The PDK used here is IHP SG13G2 with a modified .lib file: the timing, capacitance and power values were changed, while the .lef, .gds and wire RC files are unchanged. All results below are for the modified .lib, and differ from what the original PDK gives.

**src/rtl/mips_multicycle_controller.sv**
```systemverilog
// Multicycle MIPS control sequencer: walks each instruction through its datapath
// steps and stretches memory accesses on memReady, aborting after MEM_TIMEOUT waits.
module mips_multicycle_controller #(
    parameter int MEM_TIMEOUT = 16
) (
    input  logic       clk,
    input  logic       rst_n,
    input  logic [5:0] opCode,
    input  logic       zero,
    input  logic       memReady,
    output logic       pcWrite,
    output logic       iorD,
    output logic       memRead,
    output logic       memWrite,
    output logic       irWrite,
    output logic       memtoReg,
    output logic       regDst,
    output logic       regWrite,
    output logic       ALUSrcA,
    output logic [1:0] ALUSrcB,
    output logic [1:0] ALUOperation,
    output logic [1:0] pcSrc,
    output logic       illegalOp,
    output logic       memError
);
    localparam logic [5:0] OP_RTYPE = 6'b000000;
    localparam logic [5:0] OP_ADDI  = 6'b001000;
    localparam logic [5:0] OP_ANDI  = 6'b001100;
    localparam logic [5:0] OP_LW    = 6'b100011;
    localparam logic [5:0] OP_SW    = 6'b101011;
    localparam logic [5:0] OP_BEQ   = 6'b000100;
    localparam logic [5:0] OP_BNE   = 6'b000101;
    localparam logic [5:0] OP_J     = 6'b000010;
    localparam logic [7:0] WAIT_LIMIT = 8'(MEM_TIMEOUT - 1);

    typedef enum logic [3:0] {
        FETCH, DECODE, MEMADR, MEMRD, MEMWB, MEMWR,
        EXEC, ALUWB, IEXEC, IWB, BRANCH, JUMP
    } stateType;

    stateType   state;
    logic [7:0] waitCnt;
    logic       inMemState;
    logic       memTimeout;
    logic       opLegal;

    always_comb begin
        inMemState = (state == FETCH) || (state == MEMRD) || (state == MEMWR);
        memTimeout = inMemState && !memReady && (waitCnt == WAIT_LIMIT);
        case (opCode)
            OP_RTYPE, OP_ADDI, OP_ANDI, OP_LW, OP_SW, OP_BEQ, OP_BNE, OP_J: opLegal = 1'b1;
            default: opLegal = 1'b0;
        endcase
    end

    // The wait counter only survives a cycle spent stalling in the same memory state;
    // every other path (success, timeout, non-memory state) restarts it from zero.
    always_ff @(posedge clk or negedge rst_n) begin
        if (!rst_n) begin
            state   <= FETCH;
            waitCnt <= '0;
        end else begin
            if (inMemState && !memReady && !memTimeout)
                waitCnt <= waitCnt + 8'd1;
            else
                waitCnt <= '0;

            case (state)
                FETCH:  state <= memReady ? DECODE : FETCH;
                DECODE: begin
                    case (opCode)
                        OP_RTYPE:        state <= EXEC;
                        OP_ADDI, OP_ANDI: state <= IEXEC;
                        OP_LW, OP_SW:    state <= MEMADR;
                        OP_BEQ, OP_BNE:  state <= BRANCH;
                        OP_J:            state <= JUMP;
                        default:         state <= FETCH;
                    endcase
                end
                MEMADR: state <= (opCode == OP_LW) ? MEMRD : MEMWR;
                MEMRD: begin
                    if (memReady)
                        state <= MEMWB;
                    else if (memTimeout)
                        state <= FETCH;
                end
                MEMWR: begin
                    if (memReady || memTimeout)
                        state <= FETCH;
                end
                EXEC:   state <= ALUWB;
                IEXEC:  state <= IWB;
                default: state <= FETCH;
            endcase
        end
    end

    // Control is decoded from the current state plus live inputs so the FETCH write
    // enables and the branch decision land in the same cycle; reset forces all quiet.
    always_comb begin
        pcWrite      = 1'b0;
        iorD         = 1'b0;
        memRead      = 1'b0;
        memWrite     = 1'b0;
        irWrite      = 1'b0;
        memtoReg     = 1'b0;
        regDst       = 1'b0;
        regWrite     = 1'b0;
        ALUSrcA      = 1'b0;
        ALUSrcB      = 2'b00;
        ALUOperation = 2'b00;
        pcSrc        = 2'b00;
        illegalOp    = 1'b0;
        memError     = 1'b0;
        if (rst_n) begin
            memError = memTimeout;
            case (state)
                FETCH: begin
                    memRead = 1'b1;
                    ALUSrcB = 2'b01;
                    irWrite = memReady;
                    pcWrite = memReady;
                end
                DECODE: begin
                    ALUSrcB   = 2'b11;
                    illegalOp = !opLegal;
                end
                MEMADR: begin
                    ALUSrcA = 1'b1;
                    ALUSrcB = 2'b10;
                end
                MEMRD: begin
                    memRead = 1'b1;
                    iorD    = 1'b1;
                end
                MEMWB: begin
                    regWrite = 1'b1;
                    memtoReg = 1'b1;
                end
                MEMWR: begin
                    memWrite = 1'b1;
                    iorD     = 1'b1;
                end
                EXEC: begin
                    ALUSrcA      = 1'b1;
                    ALUOperation = 2'b10;
                end
                ALUWB: begin
                    regWrite = 1'b1;
                    regDst   = 1'b1;
                end
                IEXEC: begin
                    ALUSrcA      = 1'b1;
                    ALUSrcB      = 2'b10;
                    ALUOperation = (opCode == OP_ANDI) ? 2'b11 : 2'b00;
                end
                IWB: begin
                    regWrite     = 1'b1;
                    ALUOperation = (opCode == OP_ANDI) ? 2'b11 : 2'b00;
                end
                BRANCH: begin
                    ALUSrcA      = 1'b1;
                    ALUOperation = 2'b01;
                    pcSrc        = 2'b01;
                    pcWrite      = (opCode == OP_BEQ) ? zero : !zero;
                end
                JUMP: begin
                    pcSrc   = 2'b10;
                    pcWrite = 1'b1;
                end
                default: ;
            endcase
        end
    end
endmodule

```
**config.mk**
```make
export PLATFORM = ihp-sg13g2
export DESIGN_NAME = mips_multicycle_controller
export DESIGN_NICKNAME = d
export VERILOG_FILES = /design/src/rtl/mips_multicycle_controller.sv
export SDC_FILE = /design/constraint.sdc
export NUM_CORES = 1
export LEC_CHECK = 0
export BUFFER_PORTS_ARGS = -buffer_cell sg13g2_buf_2
export CORE_AREA = 35 35 98 101
export DETAILED_ROUTE_END_ITERATION = 16
export DIE_AREA = 0 0 133 136
export LIB_FILES = /design/modified/sg13g2_stdcell_typ_1p20V_25C.lib
export PLACE_DENSITY = 0.72
export SETUP_SLACK_MARGIN = 0.02
export SYNTH_ARGS = -nofsm -noshare
export SYNTH_HDL_FRONTEND = slang
export SYNTH_SLANG_ARGS = --single-unit
export TNS_END_PERCENT = 20
```
**constraint.sdc**
```tcl
create_clock -name clk -period 1.6 [get_ports clk]
set_clock_uncertainty 0.15 [all_clocks]
set_input_delay 0.16 -clock clk [delete_from_list [all_inputs] [get_ports clk]]
set_output_delay 0.16 -clock clk [all_outputs]
set_load 0.02 [all_outputs]
```
**ihp-sg13g2_excerpts/config.mk**
```make
# Some lines of ihp-sg13g2/config.mk
# The design's config.mk overrides what is set with ?=.
export DONT_USE_CELLS += \
sg13g2_lgcp_1 \
sg13g2_sighold \
sg13g2_slgcp_1 \
sg13g2_dfrbp_2
export IO_PLACER_V ?= Metal2
export IO_PLACER_H ?= Metal3
export CORE_MARGIN ?= 17.5
export PLACE_DENSITY ?= 0.65
export MIN_ROUTING_LAYER    ?= Metal2
export MAX_ROUTING_LAYER    ?= Metal5
```
**ihp-sg13g2_excerpts/tech.lef**
```lef
# Some lines of ihp-sg13g2/lef/sg13g2_tech.lef
LAYER Metal1
  TYPE ROUTING ;
  DIRECTION HORIZONTAL ;
  PITCH 0.42 ;
  WIDTH 0.16 ;
END Metal1
LAYER Metal2
  TYPE ROUTING ;
  DIRECTION VERTICAL ;
  PITCH 0.48 ;
  WIDTH 0.20 ;
END Metal2
LAYER Metal3
  TYPE ROUTING ;
  DIRECTION HORIZONTAL ;
  PITCH 0.42 ;
  WIDTH 0.20 ;
END Metal3
LAYER Metal4
  TYPE ROUTING ;
  DIRECTION VERTICAL ;
  PITCH 0.48 ;
  WIDTH 0.20 ;
END Metal4
LAYER Metal5
  TYPE ROUTING ;
  DIRECTION HORIZONTAL ;
  PITCH 0.42 ;
  WIDTH 0.20 ;
END Metal5
# Some lines of ihp-sg13g2/lef/sg13g2_stdcell.lef
SITE CoreSite
  CLASS CORE ;
  SIZE 0.48 BY 3.78 ;
END CoreSite
```
**ihp-sg13g2_excerpts/setRC.tcl**
```tcl
# Some lines of ihp-sg13g2/setRC.tcl
# Resistance in kohm and capacitance in pF, per um of wire. Final timing uses extracted values instead.
set_layer_rc -layer Metal2 -resistance 2.53519E-03 -capacitance 1.69121E-04
set_layer_rc -layer Metal3 -resistance 1.54329E-03 -capacitance 1.82832E-04
set_layer_rc -layer Metal4 -resistance 6.31424E-04 -capacitance 1.66454E-04
set_layer_rc -layer Metal5 -resistance 6.84051E-04 -capacitance 8.57431E-05
set_wire_rc -signal -resistance 2.07259E-03 -capacitance 1.73072E-04
set_wire_rc -clock -resistance 2.48603E-03 -capacitance 1.44812E-04
```
**ihp-sg13g2_excerpts/modified/cells.lib**
```liberty
/* modified .lib: these are not the original PDK's values */
/* Excerpt of the modified library that the flow read. Cells: for some kinds of gate, the type with
   the most instances after synthesis of run 1. Some cells of the worst setup path after synthesis
   of run 1 are included. Delay tables are given for some arcs of that path, cut to the rows and
   columns near its slews and loads. Of an arc's conditions, only those that set its delay on the
   path are kept. Further tables are examples, with their first few index points only. Everything
   else is left out. */
/* /design/modified/sg13g2_stdcell_typ_1p20V_25C.lib (modified) */
library (sg13g2_stdcell_typ_1p20V_25C) {
  delay_model : table_lookup;
  capacitive_load_unit (1,pf);
  leakage_power_unit : "1pW";
  time_unit : "1ns";
  voltage_unit : "1V";
  nom_voltage : 1.2;
  power_lut_template (POWER_7x7ds1) {
    variable_1 : input_transition_time;
    variable_2 : total_output_net_capacitance;
  }
  lu_table_template (TIMING_DELAY_7x7ds1) {
    variable_1 : input_net_transition;
    variable_2 : total_output_net_capacitance;
  }
  power_lut_template (passive_POWER_7x1ds1) {
    variable_1 : input_transition_time;
  }
  cell (sg13g2_a21o_1) {
    area : 12.7008;
    pin (X) {
      direction : "output";
      function : "((A1*A2)+B1)";
      max_capacitance : 0.3;
      timing () {
        related_pin : "A1";
        timing_sense : positive_unate;
        timing_type : combinational;
        when : "!B1";
        cell_rise (TIMING_DELAY_7x7ds1) {
          index_1 ("0.174, 0.3294");
          index_2 ("0.001, 0.0234, 0.039");
          values ( \
            "0.187528, 0.282488, 0.340602", \
            "0.23696, 0.333725, 0.392099" \
          );
        }
      }
    }
    pin (A1) {
      direction : "input";
      capacitance : 0.00263605;
    }
    pin (A2) {
      direction : "input";
      capacitance : 0.00272312;
    }
    pin (B1) {
      direction : "input";
      capacitance : 0.00255268;
    }
  }
  cell (sg13g2_a21oi_1) {
    area : 9.072;
    cell_leakage_power : 129.359;
    pin (Y) {
      direction : "output";
      function : "!((A1*A2)+B1)";
      max_capacitance : 0.3;
    }
    pin (A1) {
      direction : "input";
      capacitance : 0.0029235;
    }
    pin (A2) {
      direction : "input";
      capacitance : 0.00295801;
    }
    pin (B1) {
      direction : "input";
      capacitance : 0.00279194;
    }
  }
  cell (sg13g2_and2_1) {
    area : 9.072;
    cell_leakage_power : 138.986;
    pin (X) {
      direction : "output";
      function : "(A*B)";
      max_capacitance : 0.3;
      timing () {
        related_pin : "A";
        timing_sense : positive_unate;
        timing_type : combinational;
        cell_rise (TIMING_DELAY_7x7ds1) {
          index_1 ("0.0186, 0.0966, 0.174");
          index_2 ("0.001, 0.0234, 0.039");
          values ( \
            "0.0828719, 0.168853, 0.223481", \
            "0.123109, 0.210306, 0.26484", \
            "0.149514, 0.237744, 0.29256" \
          );
        }
      }
    }
    pin (A) {
      direction : "input";
      capacitance : 0.00226288;
    }
    pin (B) {
      direction : "input";
      capacitance : 0.00225715;
    }
  }
  cell (sg13g2_buf_4) {
    area : 14.5152;
    cell_leakage_power : 317.113;
    pin (X) {
      direction : "output";
      function : "A";
      max_capacitance : 1.2;
      timing () {
        related_pin : "A";
        timing_sense : positive_unate;
        timing_type : combinational;
        cell_fall (TIMING_DELAY_7x7ds1) {
          index_1 ("0.0186, 0.0966");
          index_2 ("0.001, 0.0936, 0.156");
          values ( \
            "0.0967891, 0.196301, 0.251191", \
            "0.15476, 0.255835, 0.310969" \
          );
        }
      }
    }
    pin (A) {
      direction : "input";
      capacitance : 0.00362811;
    }
  }
  cell (sg13g2_dfrbpq_1) {
    area : 48.9888;
    cell_leakage_power : 525.831;
    pin (Q) {
      direction : "output";
      function : "IQ";
      max_capacitance : 0.3;
      timing () {
        related_pin : "CLK";
        timing_sense : non_unate;
        timing_type : rising_edge;
        cell_fall (TIMING_DELAY_7x7ds1) {
          index_1 ("0.0186, 0.0966");
          index_2 ("0.001, 0.0234");
          values ( \
            "0.231428, 0.313677", \
            "0.287841, 0.370279" \
          );
        }
      }
    }
    pin (CLK) {
      direction : "input";
      capacitance : 0.00224344;
      internal_power () {
        rise_power (passive_POWER_7x1ds1) {
          index_1 ("0.0186, 0.0966");
          values ( \
            "0.0121515, 0.0117266" \
          );
        }
      }
    }
    pin (D) {
      direction : "input";
      capacitance : 0.00114989;
    }
    pin (RESET_B) {
      direction : "input";
      capacitance : 0.00412019;
    }
    ff (IQ,IQN) {
      clear : "RESET_B'";
      clocked_on : "CLK";
      next_state : "D";
    }
  }
  cell (sg13g2_inv_1) {
    area : 5.4432;
    cell_leakage_power : 68.0435;
    pin (Y) {
      direction : "output";
      function : "!(A)";
      max_capacitance : 0.3;
      timing () {
        related_pin : "A";
        timing_sense : negative_unate;
        timing_type : combinational;
        cell_rise (TIMING_DELAY_7x7ds1) {
          index_1 ("0.0186, 0.0966");
          index_2 ("0.001, 0.0234");
          values ( \
            "0.0368108, 0.151965", \
            "0.0713018, 0.228008" \
          );
        }
      }
    }
    pin (A) {
      direction : "input";
      capacitance : 0.00226529;
    }
  }
  cell (sg13g2_nand2_1) {
    area : 7.2576;
    cell_leakage_power : 58.4968;
    pin (Y) {
      direction : "output";
      function : "!(A*B)";
      max_capacitance : 0.3;
      timing () {
        related_pin : "B";
        timing_sense : negative_unate;
        timing_type : combinational;
        cell_fall (TIMING_DELAY_7x7ds1) {
          index_1 ("0.0966, 0.174");
          index_2 ("0.001, 0.0234, 0.039");
          values ( \
            "0.0740211, 0.204674, 0.284615", \
            "0.0917243, 0.243485, 0.327362" \
          );
        }
      }
      internal_power () {
        related_pin : "B";
        rise_power (POWER_7x7ds1) {
          index_1 ("0.0186, 0.0966, 0.174");
          index_2 ("0.001, 0.0234, 0.039");
          values ( \
            "0.00201406, 0.00216639, 0.00214091", \
            "0.00185655, 0.00202584, 0.0020312", \
            "0.00197667, 0.00196217, 0.00200048" \
          );
        }
      }
    }
    pin (A) {
      direction : "input";
      capacitance : 0.00230874;
    }
    pin (B) {
      direction : "input";
      capacitance : 0.0023825;
    }
  }
  cell (sg13g2_nor2_1) {
    area : 7.2576;
    cell_leakage_power : 103.654;
    pin (Y) {
      direction : "output";
      function : "!(A+B)";
      max_capacitance : 0.3;
      timing () {
        related_pin : "B";
        timing_sense : negative_unate;
        timing_type : combinational;
        cell_rise (TIMING_DELAY_7x7ds1) {
          index_1 ("0.0186, 0.0966, 0.174");
          index_2 ("0.001, 0.0234");
          values ( \
            "0.0485579, 0.230001", \
            "0.0798961, 0.278368", \
            "0.0968237, 0.323935" \
          );
        }
      }
      internal_power () {
        related_pin : "B";
        rise_power (POWER_7x7ds1) {
          index_1 ("0.0186, 0.0966, 0.174");
          index_2 ("0.001, 0.0234");
          values ( \
            "0.00326349, 0.00387389", \
            "0.00314161, 0.00350383", \
            "0.00336674, 0.00347151" \
          );
        }
      }
    }
    pin (A) {
      direction : "input";
      capacitance : 0.00337515;
    }
    pin (B) {
      direction : "input";
      capacitance : 0.00324016;
    }
  }
  cell (sg13g2_nor2b_1) {
    area : 9.072;
    pin (Y) {
      direction : "output";
      function : "!(A+!B_N)";
      max_capacitance : 0.3;
      timing () {
        related_pin : "A";
        timing_sense : negative_unate;
        timing_type : combinational;
        cell_rise (TIMING_DELAY_7x7ds1) {
          index_1 ("0.0186, 0.0966, 0.174");
          index_2 ("0.001, 0.0234, 0.039");
          values ( \
            "0.0483911, 0.230281, 0.353811", \
            "0.0798081, 0.278603, 0.402291", \
            "0.0967443, 0.324419, 0.450057" \
          );
        }
      }
    }
    pin (A) {
      direction : "input";
      capacitance : 0.00324506;
    }
    pin (B_N) {
      direction : "input";
      capacitance : 0.00251518;
    }
  }
  cell (sg13g2_o21ai_1) {
    area : 9.072;
    cell_leakage_power : 102.578;
    pin (Y) {
      direction : "output";
      function : "!((A1+A2)*B1)";
      max_capacitance : 0.3;
      timing () {
        related_pin : "A1";
        timing_sense : negative_unate;
        timing_type : combinational;
        cell_rise (TIMING_DELAY_7x7ds1) {
          index_1 ("0.0186, 0.0966");
          index_2 ("0.001, 0.0234, 0.039");
          values ( \
            "0.108952, 0.364512, 0.539504", \
            "0.155418, 0.417332, 0.592785" \
          );
        }
      }
    }
    pin (A1) {
      direction : "input";
      capacitance : 0.00269724;
    }
    pin (A2) {
      direction : "input";
      capacitance : 0.00267248;
    }
    pin (B1) {
      direction : "input";
      capacitance : 0.0025677;
    }
  }
  cell (sg13g2_or4_1) {
    area : 14.5152;
    cell_leakage_power : 116.662;
    pin (X) {
      direction : "output";
      function : "(A+B+C+D)";
      max_capacitance : 0.3;
      timing () {
        related_pin : "A";
        timing_sense : positive_unate;
        timing_type : combinational;
        cell_rise (TIMING_DELAY_7x7ds1) {
          index_1 ("0.0186, 0.0966, 0.174");
          index_2 ("0.001, 0.0234");
          values ( \
            "0.063497, 0.12896", \
            "0.103992, 0.169311", \
            "0.131975, 0.198455" \
          );
        }
      }
    }
    pin (A) {
      direction : "input";
      capacitance : 0.002769;
    }
    pin (B) {
      direction : "input";
      capacitance : 0.00267195;
    }
    pin (C) {
      direction : "input";
      capacitance : 0.0026369;
    }
    pin (D) {
      direction : "input";
      capacitance : 0.00254905;
    }
  }
  cell (sg13g2_xor2_1) {
    area : 14.5152;
    cell_leakage_power : 186.665;
    pin (X) {
      direction : "output";
      function : "(A^B)";
      max_capacitance : 0.3;
      timing () {
        related_pin : "A";
        timing_sense : non_unate;
        timing_type : combinational;
        cell_rise (TIMING_DELAY_7x7ds1) {
          index_1 ("0.0186, 0.0966, 0.174");
          index_2 ("0.001, 0.0234");
          values ( \
            "0.0640116, 0.207827", \
            "0.0952002, 0.243906", \
            "0.114287, 0.274277" \
          );
        }
      }
    }
    pin (A) {
      direction : "input";
      capacitance : 0.00672197;
    }
    pin (B) {
      direction : "input";
      capacitance : 0.00600866;
    }
  }
}
```
The following results are with the modified .lib, not the original.
# Word level (Yosys, flattened, before mapping)
# Index checks and enable logic that the tools add are counted.
[op_classes]
addsub = 1
multipliers = 0
div = 0
n_lt_le_gt_ge = 0
n_eq_ne = 21
n_shift = 0
mux = 38
n_bitwise = 0
n_reduce_logical = 23
[ops]
columns = ["op", "count"]
rows = [
  ["4-bit one-hot mux with 7 select lines", 1],
  ["1-bit 2-to-1 mux", 23],
  ["4-bit one-hot mux with 5 select lines", 1],
  ["4-bit by 3-bit == test with 1-bit output (second input constant)", 4],
  ["4-bit == test (second input constant)", 4],
  ["2-bit OR reduction", 7],
  ["6-bit by 3-bit == test with 1-bit output (second input constant)", 2],
  ["6-bit by 4-bit == test with 1-bit output (second input constant)", 2],
  ["6-bit == test (second input constant)", 2],
  ["4-bit 2-to-1 mux", 3],
  ["2-bit one-hot mux with 3 select lines", 2],
  ["8-bit by 1-bit adder with 8-bit output (second input constant)", 1],
  ["4-bit by 2-bit == test with 1-bit output (second input constant)", 2],
  ["8-bit by 4-bit == test with 1-bit output (second input constant)", 1],
  ["2-bit 2-to-1 mux", 4],
  ["8-bit 2-to-1 mux", 1],
  ["8-bit OR reduction", 1],
  ["6-bit by 2-bit == test with 1-bit output (second input constant)", 1],
  ["6-bit logical NOT", 1],
  ["4-bit by 1-bit == test with 1-bit output (second input constant)", 1],
  ["1-bit logical NOT", 4],
  ["4-bit logical NOT", 1],
  ["2-bit one-hot mux with 2 select lines", 1],
  ["4-bit OR reduction", 1],
  ["8 further kinds", 12],
]
[totals]
reg_bits = 12
latchBits = 0
ram_bits = 0
romBits = 0
output_inout_bits = 17
word_cells = 85
mem_count = 0

# Depth between registers and ports, before layout
# Gate-level depths: netlist of run 1.
[logic_depth]
word_depth = 8
mapped_depth = 6
depth_no_buf = 4

# Worst setup path after synthesis of run 1
# No wires, ideal clock.
[synth_path]
path_type = "reg2out"
startpoint = "register state[2]"
endpoint = "output port pcWrite"
t_arrival_ns = 1.288
required_ns = 1.290
path_slack_ns = 0.002
stages_incl_launch_ff = 6
path_buffers = 1
path_cell_list = "dfrbpq_1 buf_4 nor2b_1 nand2_1 nor2_1 a21o_1"
[synth_between]
elab_chain_len = 3
word_cells_on_any_way = 5
[synth_rtl]
columns = ["item", "line_no", "text"]
rows = [
  ["start: declaration", "41", "stateType state;"],
  ["start signal: assignment", "69", "FETCH: state <= memReady ? DECODE : FETCH;"],
  ["start signal: assignment", "80", "MEMADR: state <= (opCode == OP_LW) ? MEMRD : MEMWR;"],
  ["4-bit == test / 4-bit logical NOT (equally long branches)", "117", "case (state)"],
  ["1-bit one-hot mux with 3 select lines *", "117", ""],
  ["1-bit 2-to-1 mux *", "115", "if (rst_n) begin"],
  ["end: declaration", "11", "output logic pcWrite,"],
]
# Mark *: on every way between the ends. The rest lies on a longest branch, timed or not.

# Worst setup path after layout of run 1
[layout_path]
startpoint = "register state[0]"
endpoint = "register waitCnt[4]"
[layout_between]
elab_chain_len = 8
word_cells_on_any_way = 10
[layout_rtl]
columns = ["item", "line_no", "text"]
rows = [
  ["4-bit by 2-bit == test with 1-bit output / 4-bit logical NOT (equally long branches)", "48", "inMemState = (state == FETCH) || (state == MEMRD) || (state == MEMWR);"],
  ["1-bit logical OR", "48", ""],
  ["1-bit logical OR *", "48", ""],
  ["1-bit logical AND *", "49, 63", ""],
  ["1-bit logical AND", "49", "memTimeout = inMemState && !memReady && (waitCnt == WAIT_LIMIT);"],
  ["1-bit logical NOT", "63", "if (inMemState && !memReady && !memTimeout)"],
  ["1-bit logical AND *", "63", ""],
  ["8-bit 2-to-1 mux *", "63", ""],
  ["end signal: assignment", "64", "waitCnt <= waitCnt + 8'd1;"],
  ["end: declaration", "42", "logic [7:0] waitCnt;"],
]
# Marked as above.
# A chain may end at the register's enable or synchronous reset.

# The excerpt's cells in the synthesized netlist of run 1
[synth_cells_by_type]
columns = ["lib_cell", "count", "total_area_um2"]
rows = [
  ["nor2_1", 25, 181.4],
  ["nand2_1", 14, 101.6],
  ["dfrbpq_1", 12, 587.9],
  ["a21oi_1", 7, 63.5],
  ["xor2_1", 6, 87.1],
  ["inv_1", 6, 32.7],
  ["nor2b_1", 5, 45.4],
  ["o21ai_1", 5, 45.4],
  ["a21o_1", 4, 50.8],
  ["buf_4", 3, 43.5],
  ["and2_1", 3, 27.2],
  ["or4_1", 2, 29.0],
  ["other types (19)", 52, 593.3],
  ["all cells", 144, 1888.8],
]

# Slew, load and delay along the worst setup path after synthesis of run 1
# No wires, ideal clock.
[synth_launch]
path_type = "reg2out"
launch_clock_arrival_ns = 0.0000
[synth_path_arcs]
columns = ["lib_cell", "arc", "edges", "input_slew_ns", "output_load_pF", "arc_delay_ns", "out_arrival_ns"]
rows = [
  ["dfrbpq_1", "CLK -> Q", "rise -> fall", 0.0000, 0.0157, 0.2718, 0.2718],
  ["buf_4", "A -> X", "fall -> fall", 0.0848, 0.0296, 0.1771, 0.4489],
  ["nor2b_1", "A -> Y", "fall -> rise", 0.0605, 0.0089, 0.1323, 0.5812],
  ["nand2_1", "B -> Y", "rise -> fall", 0.1329, 0.0093, 0.1343, 0.7155],
  ["nor2_1", "B -> Y", "fall -> rise", 0.0939, 0.0226, 0.2699, 0.9854],
  ["a21o_1", "A1 -> X", "rise -> rise", 0.2791, 0.0200, 0.3026, 1.2879],
]
[synth_path_end]
t_arrival_ns = 1.2879
required_ns = 1.2900
path_slack_ns = 0.0021

The following results are with the modified .lib, not the original.
==> results of run 1 <==
[final timing paths]
path / from / slack (ns) / cells after the start / endpoint
max: state[0] / -0.26 / 6 / waitCnt[4]
min: rst_n / 0.09 / 1 / state[2]
max reg2reg: state[0] / -0.26 / 6 / waitCnt[4]
min reg2reg: waitCnt[2] / 0.37 / 2 / waitCnt[2]
max in group asynchronous: rst_n / 0.76 / 2 / waitCnt[5]
min in group clk: opCode[4] / 0.23 / 4 / state[0]
[layout by cell type (no fill, tap or decap)]
master / synthesis / routed
inv_1: 6 / 3
nor2b_1: 5 / 4
xnor2_1: 3 / 3
or2_1: 1 / 1
dfrbpq_1: 12 / 8
nand3b_1: 1 / 1
a22oi_1: 1 / 1
nor3_2: 2 / 3
xor2_1: 6 / 6
nor2_1: 25 / 22
nor2_2: 0 / 3
or4_1: 2 / 2
nand2_2: 0 / 2
o21ai_1: 5 / 5
nor4_2: 1 / 2
a21o_1: 4 / 4
nand2_1: 14 / 12
nor3_1: 9 / 8
a221oi_1: 1 / 1
buf_1: 1 / 23
and2_1: 3 / 3
nand2b_1: 6 / 6
nor2b_2: 2 / 3
a21oi_2: 0 / 1
or3_1: 2 / 2
inv_8: 0 / 1
nand2b_2: 1 / 1
a21oi_1: 7 / 6
nand3_1: 8 / 8
inv_4: 0 / 1
dfrbpq_2: 0 / 4
and4_1: 1 / 1
inv_2: 0 / 1
buf_8: 2 / 10
nand4_1: 3 / 3
nor4_1: 5 / 4
buf_2: 2 / 32
[flip-flops by register name, indices dropped and copies added, names as in the netlist]
| name | cells |
|---|---|
| waitCnt | 8 |
| state | 4 |
[logic make-up (layout without fill, tap and decap cells)]
logic type	count (synthesis)	after routing
buffers and inverters	14	71
AO/OA/AOI/OAI	18	18
flip-flops	12	12
AND/OR/NAND/NOR	91	91
XOR/XNOR	9	9
[worst max-delay path, delay by kind of cell (launching register included)]
kind	cells	cell delay, ns
AO/OA/AOI/OAI	1	0.27
buffers and inverters	2	0.44
AND/OR/NAND/NOR	3	0.47
flip-flops	1	0.35
[through the flow]
step / area (um2) / utilization [%] / hold slack, ns / cells / power [uW]
after floorplan: 1892 / - / 0.1555 / 144 / 903.4
after global placement: 2234 / 58.73 / 0.3106 / 189 / 1043
after detailed placement: 2234 / 58.73 / 0.3323 / 189 / 1058
after CTS: 2497 / 65.65 / 0.08485 / 199 / 1332
after global routing: 2538 / 66.75 / 0.08424 / 201 / 1414
final: 2538 / 66.75 / 0.09434 / 201 / 1364
[power breakdown]
part           internal, uW  total, uW  switching [uW]
registers               517        548            30.4
clock network          36.7       85.4            48.6
logic                   403        730             327
total                   958       1360             406
[per-layer routing]
layer	global-route usage, %	part of all wire (%)	routed length, um	vias up
Metal5	0	0	0	-
Metal2	8.164	53	2575	545
Metal1	-	-	-	612
Metal3	5.706	45	2159	31
Metal4	0	1.9	94	0
[area by class of cell]
| cell class | instances | area (um2) |
|---|---|---|
| Sequential cell | 12 | 595.1 |
| Clock buffer | 3 | 27.22 |
| Timing Repair Buffer | 62 | 665.9 |
| Inverter | 6 | 52.62 |
| Multi-Input combinational cell | 118 | 1198 |
| Fill cell | 195 | 1265 |
[what timing repair did]
item	in CTS	in global routing
resized for setup	27	7
endpoints found under the setup margin	27	28
setup buffers	7	2
pin swaps	6	4
==> metrics.md, run 1 <==
| Metric | Value |
|---|---|
| Least-Margin Pin Slew | 0.3000 ns |
| Initial antenna violation count | 0 |
| Cell repeated most along the worst path | buf_1 |
| Setup TNS Final | -3.809 ns |
| Gr ovfl total | 0 |
| Maxcap violations | 0 |
| Clock Sinks | 12 |
| Most frequent cell after synthesis | nor2_1 |
| Max incr delay on CP | 0.35 ns |
| Compound-gate portion of the synthesized area | 9.796% |
| Avg Inst Size Synth | 13.12 um2 |
| Mapped Area | 1889 um2 |
| Failing checks | negative setup slack |
| Final setup fails | 26 |
| Tap Count | 0 |
| GRT Total Usage | 3.398% |
| CTS tree | built |
| Post-synthesis sequential area ratio | 31.12% |
| Startpoint Class | flip-flop |
| Diode count | 0 |
| # rows | 16 |
| Clock transition at path regs | 0.09 ns |
| Port Buffer Count | 26 |
| #FFs+latches synth | 12 |
| Chip Width | 133 um |
| Vert. Die Dim | 136 um |
| Initial DRC count | 73 |
| Crit path kind | flip-flop to flip-flop |
| Slew HR | 88.03% |
| Fraction of layout cells with a size suffix above 1 | 31.84% |
| WL per Instance | 24.02 um |
| H-Tree Depth | 1 |
| Detail Route Antenna Nets | 0 |
| Main combinational cell family by area after synthesis | simple AND/OR/NAND/NOR gates |
| Syn nets | 154 |
| Synth cell types | 31 |
| GP Congestion | 0.4953 |
| Worst setup EP type | flip-flop |
| Leading area contributor after synthesis | dfrbpq_1 |
| Crit path max-delay cell type | dfrbpq_2 |
| XOR/XNOR Fraction of Synth Area | 6.917% |
| Vias in the first global route | 1,157 |
| Outcome | finished, violations left |
| VDD IR-drop max | 3.763 mV |
| Mux cell area share after synthesis | 0% |
| Nets@finish | 213 |
| WP data required | 1.54 ns |
| Via count | 1,188 |
| Worst Slack Setup Final | -0.2560 ns |
| CTS Buf Count | 3 |
| Final WL | 4829 um |
| DR vias/cell | 5.910 |
| CTS Hold Bufs | 0 |
| Drt pass-1 iters | 4 |
| Num ports | 27 |
| PwrDens | 537.2 nW/um2 |
| CP max FO | 4 |
| Max-slew violation count | 0 |
| Initial Util | 49.67% |
| Synth cell count leaders | 25 x nor2_1, 14 x nand2_1, 12 x dfrbpq_1 |
| Max frequency | 538.8 MHz |
| Cells along the critical path | nor2b_2, nor3_1, o21ai_1, buf_1, buf_1, nor3_2 |
| Final min period | 1.856 ns |
| Die area | 18,090 um2 |
| Worst Hold Class | input pin to async pin |
| RSZ-0062 raised after global routing | true |
| Clk root buf | buf_2 |
| Synth Flop Type | dfrbpq_1 |
| CP arrival | 1.79 ns |
| Core area | 3803 um2 |
| Yosys top cell area share | 31.12% |
| Max-fanout violation count | 0 |
| Final period utilization | 116.0% |
| Area growth from synthesis to layout | 34.39% |
| Simple-Gate Fraction of Synth Area | 44.29% |
| Detailed placer's ending HPWL | 3734 um |
| Lkg Pwr | 0.1055 uW |
| Synth area leaders | dfrbpq_1 31%, nor2_1 9.6%, nand2_1 5.4% |
| Largest net degree at the start of global routing | 9 |
| Cells after Synth | 144 |
| Final Hold Fails | 0 |
| Clk buf depth | 2 |
| Yosys warning count | 1 |
| Worst skew pair latency | 0.25 ns |
| Drc violations | 0 |
| First-pass GRT wire length | 7164 um |
| Worst slack, placed | -0.01248 ns |
No activity file was read; power rests on OpenSTA's default activity.
==> run 2: changes to the inputs <==
--- a/config.mk
+++ b/config.mk
@@ -6,11 +6,10 @@
 export NUM_CORES = 1
 export LEC_CHECK = 0
 export BUFFER_PORTS_ARGS = -buffer_cell sg13g2_buf_2
-export CORE_AREA = 35 35 98 101
+export CORE_MARGIN = 35
+export CORE_UTILIZATION = 29
 export DETAILED_ROUTE_END_ITERATION = 16
-export DIE_AREA = 0 0 133 136
 export LIB_FILES = /design/modified/sg13g2_stdcell_typ_1p20V_25C.lib
-export PLACE_DENSITY = 0.72
 export SETUP_SLACK_MARGIN = 0.02
 export SYNTH_ARGS = -nofsm -noshare
 export SYNTH_HDL_FRONTEND = slang
The following results are with the modified .lib, not the original.
==> run 2 against run 1 <==
  * The flow still finishes with violations (negative setup slack)
  * Fmax rose by 1.1%
  * Clock power is 41% higher
  * First-iteration DRC count fell by 33%
==> metrics.md, run 2 (same netlist as run 1, synthesis figures left out) <==
| Metric | Value |
|---|---|
| Max reg flops | 8 (unchanged) |
| R2R setup slack | -0.08 ns (+0.18 ns) |
| Setup TNS Final | -2.559 ns (+1.250 ns) |
| Most frequent cells in the layout | 32 x buf_2, 25 x buf_1, 17 x nor2_1, 9 x nand2_1, 9 x buf_8 |
| DR vias/cell | 5.385 (-8.9%) |
| Worst flop-to-flop path endpoint | waitCnt[5] |
| Core area | 6096 um2 (+60%) |
| Worst skew pair latency | 0.27 ns (+0.02 ns) |
| Final setup fails | 24 (-7.7%) |
| Max-slew violation count | 0 (unchanged) |
| Max-fanout violation count | 0 (unchanged) |
| GP Congestion | 0.5415 (+9.3%) |
| Drc violations | 0 (unchanged) |
| Worst Setup SP | state[0] |
| GRT Total Usage | 2.807% (-0.59 points) |
| Chip Width | 150.7 um (+13%) |
| Final WL | 4704 um (-2.6%) |
| Via count | 1,104 (-7.1%) |
| CTS tree | built |
| Clock Sinks | 12 (unchanged) |
| Final core utilization | 43.01% (-24 points) |
| WL per Instance | 22.95 um (-4.5%) |
| Final min period | 1.835 ns (-0.02110 ns) |
| Initial DRC count | 49 (-33%) |
| Worst setup EP type | primary output |
| Maxcap violations | 0 (unchanged) |
| Wire length on Metal4 | 76 um (-19%) |
| # rows | 20 (+4) |
| First-pass GRT wire length | 7063 um (-1.4%) |
| Worst reg-to-reg path cell count | 6 (unchanged) |
| Vias in the first global route | 1,137 (-1.7%) |
| Max frequency | 545.0 MHz (+1.1%) |
| Metal3 WL post-DR | 2198 um (+1.8%) |
| Detailed placer's ending HPWL | 3807 um (+2.0%) |
| Startpoint Class | flip-flop |
| CTS Hold Bufs | 0 (unchanged) |
| Port Buffer Count | 26 (unchanged) |
| Clock transition at path regs | 0.07 ns (-0.02 ns) |
| Fraction of layout cells with a size suffix above 1 | 37.07% (+5.2 points) |
| Outcome | finished, violations left |
| Num ports | 27 (unchanged) |
| Vert. Die Dim | 150.7 um (+11%) |
| Worst Slack Setup Final | -0.2349 ns (+0.02110 ns) |
| VDD IR-drop max | 6.936 mV (+84%) |
| WP data required | 1.29 ns (-0.25 ns) |
| Worst Hold Class | input pin to async pin |
| Initial Util | 30.98% (-19 points) |
| Metal2 Wirelength | 2429 um (-5.7%) |
| Least-Margin Pin Slew | 0.2796 ns (-0.02037 ns) |
| Largest registers | waitCnt x8, state x4 |
| R2R Path Start | state[0] |
| Final period utilization | 114.7% (-1.3 points) |
| PwrDens | 515.6 nW/um2 (-4.0%) |
| Diode count | 0 (unchanged) |
| Clk root buf | buf_4 |
| Clk buf depth | 2 (unchanged) |
| CTS Buf Count | 3 (unchanged) |
| Die area | 22,710 um2 (+26%) |
| Drt pass-1 iters | 4 (unchanged) |
| H-Tree Depth | 1 (unchanged) |
| Detail Route Antenna Nets | 0 (unchanged) |
| Area growth from synthesis to layout | 38.81% |
| CP arrival | 1.52 ns (-0.27 ns) |
| Largest net degree at the start of global routing | 9 (unchanged) |
| CP endpoint | pcWrite |
| Lkg Pwr | 0.2608 uW (+150%) |
| RSZ-0062 raised after global routing | true |
| Final Power | 1352 uW (-0.87%) |
| Final Hold Fails | 0 (unchanged) |
| Slew HR | 88.85% (+0.81 points) |
| Nets@finish | 217 (+1.9%) |
| Commonest non-fill, non-tap cell in the layout | buf_2 |
| Tap Count | 0 (unchanged) |
| Biggest register | waitCnt |
| CP max FO | 6 (+2) |
| Initial antenna violation count | 0 (unchanged) |
| Highest routed layer | Metal4 |
| Failing checks | negative setup slack |
| Gr ovfl total | 0 (unchanged) |
| Crit path kind | flip-flop to primary output |
run 2: how the worst min path moves through the flow:
stage	from	endpoint	slack (ns)	cells after the start
after floorplan	rst_n	state[0]	0.16	0
after global placement	waitCnt[3]	waitCnt[3]	0.34	2
after detailed placement	waitCnt[3]	waitCnt[3]	0.33	2
after CTS	rst_n	state[3]	0.12	1
after global routing	rst_n	state[3]	0.13	1
final	rst_n	state[3]	0.12	1
run 2: final cells by class:
type,count,area [um2]
clock buffers,3,43.55
fillers,381,3475
inverters,6,47.17
multi-input cells,118,1252
flip-flops and latches,12,595.1
repair buffers,66,684.0
run 2: worst max-delay path, cell delays in order (launching register included):
cell and delay, ns:
dfrbpq_2 0.32, buf_8 0.15, nand2b_1 0.16, buf_2 0.18, nor2_2 0.10, a21o_1 0.19
buf_8 0.14
run 2: what timing repair did:
item | CTS | global route
setup buffers | 5 | 0
setup endpoints to repair | 26 | 27
resized for setup | 26 | 20
pin swaps | 7 | 4
run 2: stage by stage:
step / setup slack, ns / cells / instance area (um2) / hold WS (ns)
global route: -0.3173 / 205 / 2622 / 0.1317
global placement: -0.03128 / 197 / 2288 / 0.3360
floorplan: 0.04993 / 144 / 1892 / 0.1555
CTS: -0.2228 / 205 / 2513 / 0.1238
detailed placement: -0.03765 / 197 / 2288 / 0.3320
finish: -0.2349 / 205 / 2622 / 0.1174
run 2: layer usage:
| metal | vias to the layer above | global-route usage (%) |
|---|---|---|
| Metal1 | 625 | - |
| Metal2 | 458 | 6.198 |
| Metal3 | 21 | 5.126 |
| Metal4 | 0 | 0 |
| Metal5 | - | 0 |
run 2: power breakdown:
group	total [uW]	internal, uW	switching (uW)
clock	120	67.9	52.2
combinational	682	368	314
sequential	550	521	28.4
total	1350	957	394
==> run 3: changes to the inputs <==
--- a/config.mk
+++ b/config.mk
@@ -5,6 +5,7 @@
 export SDC_FILE = /design/constraint.sdc
 export NUM_CORES = 1
 export LEC_CHECK = 0
+export ABC_AREA = 1
 export BUFFER_PORTS_ARGS = -buffer_cell sg13g2_buf_2
 export CORE_MARGIN = 35
 export CORE_UTILIZATION = 29
The following results are with the modified .lib, not the original.
==> run 3 against run 2 <==
  * Critical endpoint unchanged
  * Routed wire length shrank 18%
  * Clock-buffer cell count is the same
  * The flow still finishes with violations (negative setup slack)
  * Total power is 22% lower
  * Cell area is 12% lower
  * Via count decreased by 10%
  * Final cell count is 2.9% lower
  * Combinational power down 43%
  * Sequential power shrank 1%
  * Sequential share of layout area increased by 3.2 points
==> metrics.md, run 3 <==
| Metric | Value |
|---|---|
| Initial DRC count | 30 (-39%) |
| Final WL | 3873 um (-18%) |
| Diode count | 0 (unchanged) |
| Detail Route Antenna Nets | 0 (unchanged) |
| Worst Hold Class | input pin to flip-flop |
| Most frequent cells in the layout | 29 x nand2_1, 28 x buf_2, 17 x inv_1, 16 x nor2_1, 16 x buf_1 |
| Cells along the critical path | nor2_2, nand3_1, o21ai_1, nand2b_1, buf_8 |
| Port Buffer Count | 26 (unchanged) |
| Commonest non-fill, non-tap cell in the layout | nand2_1 |
| Sw frac | 26.44% (-2.7 points) |
| Lkg Pwr | 0.2313 uW (-11%) |
| Startpoint Class | flip-flop |
| CP arrival | 1.43 ns (-0.09 ns) |
| Core area | 5481 um2 (-10%) |
| Synth cell count leaders | 32 x nand2_1, 21 x nor2_1, 19 x inv_1 |
| CTS Buf Count | 3 (unchanged) |
| Max reg flops | 8 (unchanged) |
| Drt pass-1 iters | 4 (unchanged) |
| Cell Count Post-Placement | 194 (-1.5%) |
| Gr ovfl total | 0 (unchanged) |
| Maxcap violations | 0 (unchanged) |
| Biggest register | waitCnt |
| Drc violations | 0 (unchanged) |
| Finished Layout Cells | 199 (-2.9%) |
| Worst setup EP type | primary output |
| DR vias/cell | 4.995 (-7.2%) |
| Yosys warning count | 1 (unchanged) |
| CTS tree | built |
| Cells after Synth | 147 (+2.1%) |
| GRT Total Usage | 2.473% (-0.33 points) |
| CP max FO | 6 (unchanged) |
| PwrDens | 459.2 nW/um2 (-11%) |
| Clock transition at path regs | 0.06 ns (about the same) |
| Via count | 994 (-10%) |
| Clk root buf | buf_4 |
| Internal power | 776.3 uW (-19%) |
| Clk buf depth | 2 (unchanged) |
| Initial antenna violation count | 0 (unchanged) |
| Leading area contributor after synthesis | dfrbpq_1 |
| Crit path kind | flip-flop to primary output |
| Metal2 Wirelength | 2161 um (-11%) |
| Initial Util | 31.05% (+0.067 points) |
| Post-synthesis sequential area ratio | 34.54% (+3.4 points) |
| Clock Sinks | 12 (unchanged) |
| Max frequency | 573.4 MHz (+5.2%) |
| WL per Instance | 19.46 um (-15%) |
| Tap Count | 0 (unchanged) |
| Clock power frac | 11.4% (+2.5 points) |
| Outcome | finished, violations left |
| Area growth from synthesis to layout | 35.07% |
| VDD IR-drop max | 2.929 mV (-58%) |
| Metal3 WL post-DR | 1669 um (-24%) |
| Final setup fails | 17 (-29%) |
| Least-Margin Pin Slew | 0.2937 ns (+0.01408 ns) |
| Max incr delay on CP | 0.33 ns (about the same) |
| Largest net degree at the start of global routing | 8 (-1) |
| Filler cells | 371 (-2.6%) |
| RSZ-0062 raised after global routing | true |
| Most frequent cell after synthesis | nand2_1 |
| Final Hold Fails | 0 (unchanged) |
| Max-fanout violation count | 0 (unchanged) |
| Synth Flop Type | dfrbpq_1 |
| Wire length on Metal4 | 42 um (-45%) |
| H-Tree Depth | 1 (unchanged) |
| Yosys top cell area share | 34.54% (+3.4 points) |
| Chip Width | 146.6 um (-2.7%) |
| Vias in the first global route | 1,095 (-3.7%) |
| #FFs+latches synth | 12 (unchanged) |
| Detailed placer's ending HPWL | 3378 um (-11%) |
| Synth area leaders | dfrbpq_1 35%, nand2_1 14%, nor2_1 9.0% |
| Nets@finish | 211 (-2.8%) |
| Fraction of layout cells with a size suffix above 1 | 35.68% (-1.4 points) |
| Gate power share | 37.1% (-13 points) |
| Die area | 21,490 um2 (-5.4%) |
| Failing checks | negative setup slack |
| GP Congestion | 0.4816 (-11%) |
| Worst Slack Setup Final | -0.1440 ns (+0.09095 ns) |
| Mapped Area | 1702 um2 (-9.9%) |
| Final period utilization | 109.0% (-5.7 points) |
| WP data required | 1.29 ns (about the same) |
| Synth cell types | 21 (-32%) |
| Avg Inst Size Synth | 11.58 um2 (-12%) |
| Net Switching | 279.2 uW (-29%) |
| First-pass GRT wire length | 6069 um (-14%) |
| # rows | 19 (-5.0%) |
| Max-slew violation count | 0 (unchanged) |
| Reg power frac | 51.5% (+11 points) |
| Vert. Die Dim | 146.6 um (-2.7%) |
| Worst skew pair latency | 0.27 ns (about the same) |
| Num ports | 27 (unchanged) |
| Slew HR | 88.29% (-0.56 points) |
| Final min period | 1.744 ns (-0.09094 ns) |
| Largest registers | waitCnt x8, state x4 |
| Syn nets | 157 (+1.9%) |
| Crit path max-delay cell type | dfrbpq_2 |
| Worst slack, placed | -0.05231 ns (-0.01466 ns) |
run 3: worst paths after layout:
kind / from / to / slack, ns / depth (start not counted)
worst max-delay path: state[3] / pcWrite / -0.14 / 5
worst min register to register: waitCnt[2] / waitCnt[2] / 0.31 / 2
worst max register to register: state[3] / waitCnt[7] / 0.05 / 7
worst min-delay path: opCode[3] / state[3] / 0.12 / 5
min in group asynchronous: rst_n / state[3] / 0.32 / 2
max in group asynchronous: rst_n / waitCnt[1] / 0.53 / 3
run 3: kinds of logic (layout without fill, tap and decap cells):
| group | after synthesis | after routing | synth area share (%) |
|---|---|---|---|
| AO/OA/AOI/OAI | 8 | 8 | 4.264 |
| AND/OR/NAND/NOR | 98 | 98 | 49.15 |
| flip-flops | 12 | 12 | 34.54 |
| XOR/XNOR | 3 | 3 | 2.559 |
| buffers and inverters | 26 | 78 | 9.488 |
run 3: area by class of cell:
class / instances / area, um2 / share of cell area [%]
Multi-Input combinational cell: 109 / 1003 / 43.65
Sequential cell: 12 / 595.1 / 25.89
Timing Repair Buffer: 49 / 488.1 / 21.23
Clock buffer: 3 / 43.55 / 1.894
Inverter: 26 / 168.7 / 7.340
run 3: routing by layer:
layer   up-vias  share of wire [%]  track usage, %
Metal3        6                 43           3.949
Metal1      575                  -               -
Metal5        -                  0               0
Metal4        0                1.1               0
Metal2      413                 56           6.168
run 3: power by group through the flow:
| stage | clock network [uW] | logic, uW | registers, uW |
|---|---|---|---|
| after floorplan | 0 | 222 | 542 |
| after global placement | 0 | 348 | 543 |
| after detailed placement | 0 | 347 | 543 |
| after CTS | 124 | 392 | 543 |
| after global routing | 133 | 435 | 546 |
| final | 120 | 391 | 544 |
run 3: timing repair:
item                                   4_1_cts  5_1_grt
setup endpoints to repair                   17       22
setup buffers                                2        0
gates resized for setup                     21        9
hold buffers                                 0        0
pin swaps                                    5        1
endpoints found under the hold margin        0        0
run 3: critical path: cells and delay by family (launching register included):
family	cells	cell delay, ns
buffers and inverters	1	0.14
and+or+nand+nor	3	0.48
AOI/OAI and AO/OA	1	0.21
DFF	1	0.33
run 3: per-stage QoR:
step	util [%]	setup TNS (ns)	power, uW	cell area [um2]	hold WS [ns]
3_3_place_gp	38.13	-0.2704	890.8	2090	0.2953
5_1_grt	41.94	-3.479	1114	2299	0.1346
2_1_floorplan	-	0	764.2	1702	0.1555
6_report	41.94	-1.377	1056	2299	0.1159
4_1_cts	41.18	-1.614	1059	2257	0.1181
3_5_place_dp	38.13	-0.1503	890.0	2090	0.2888
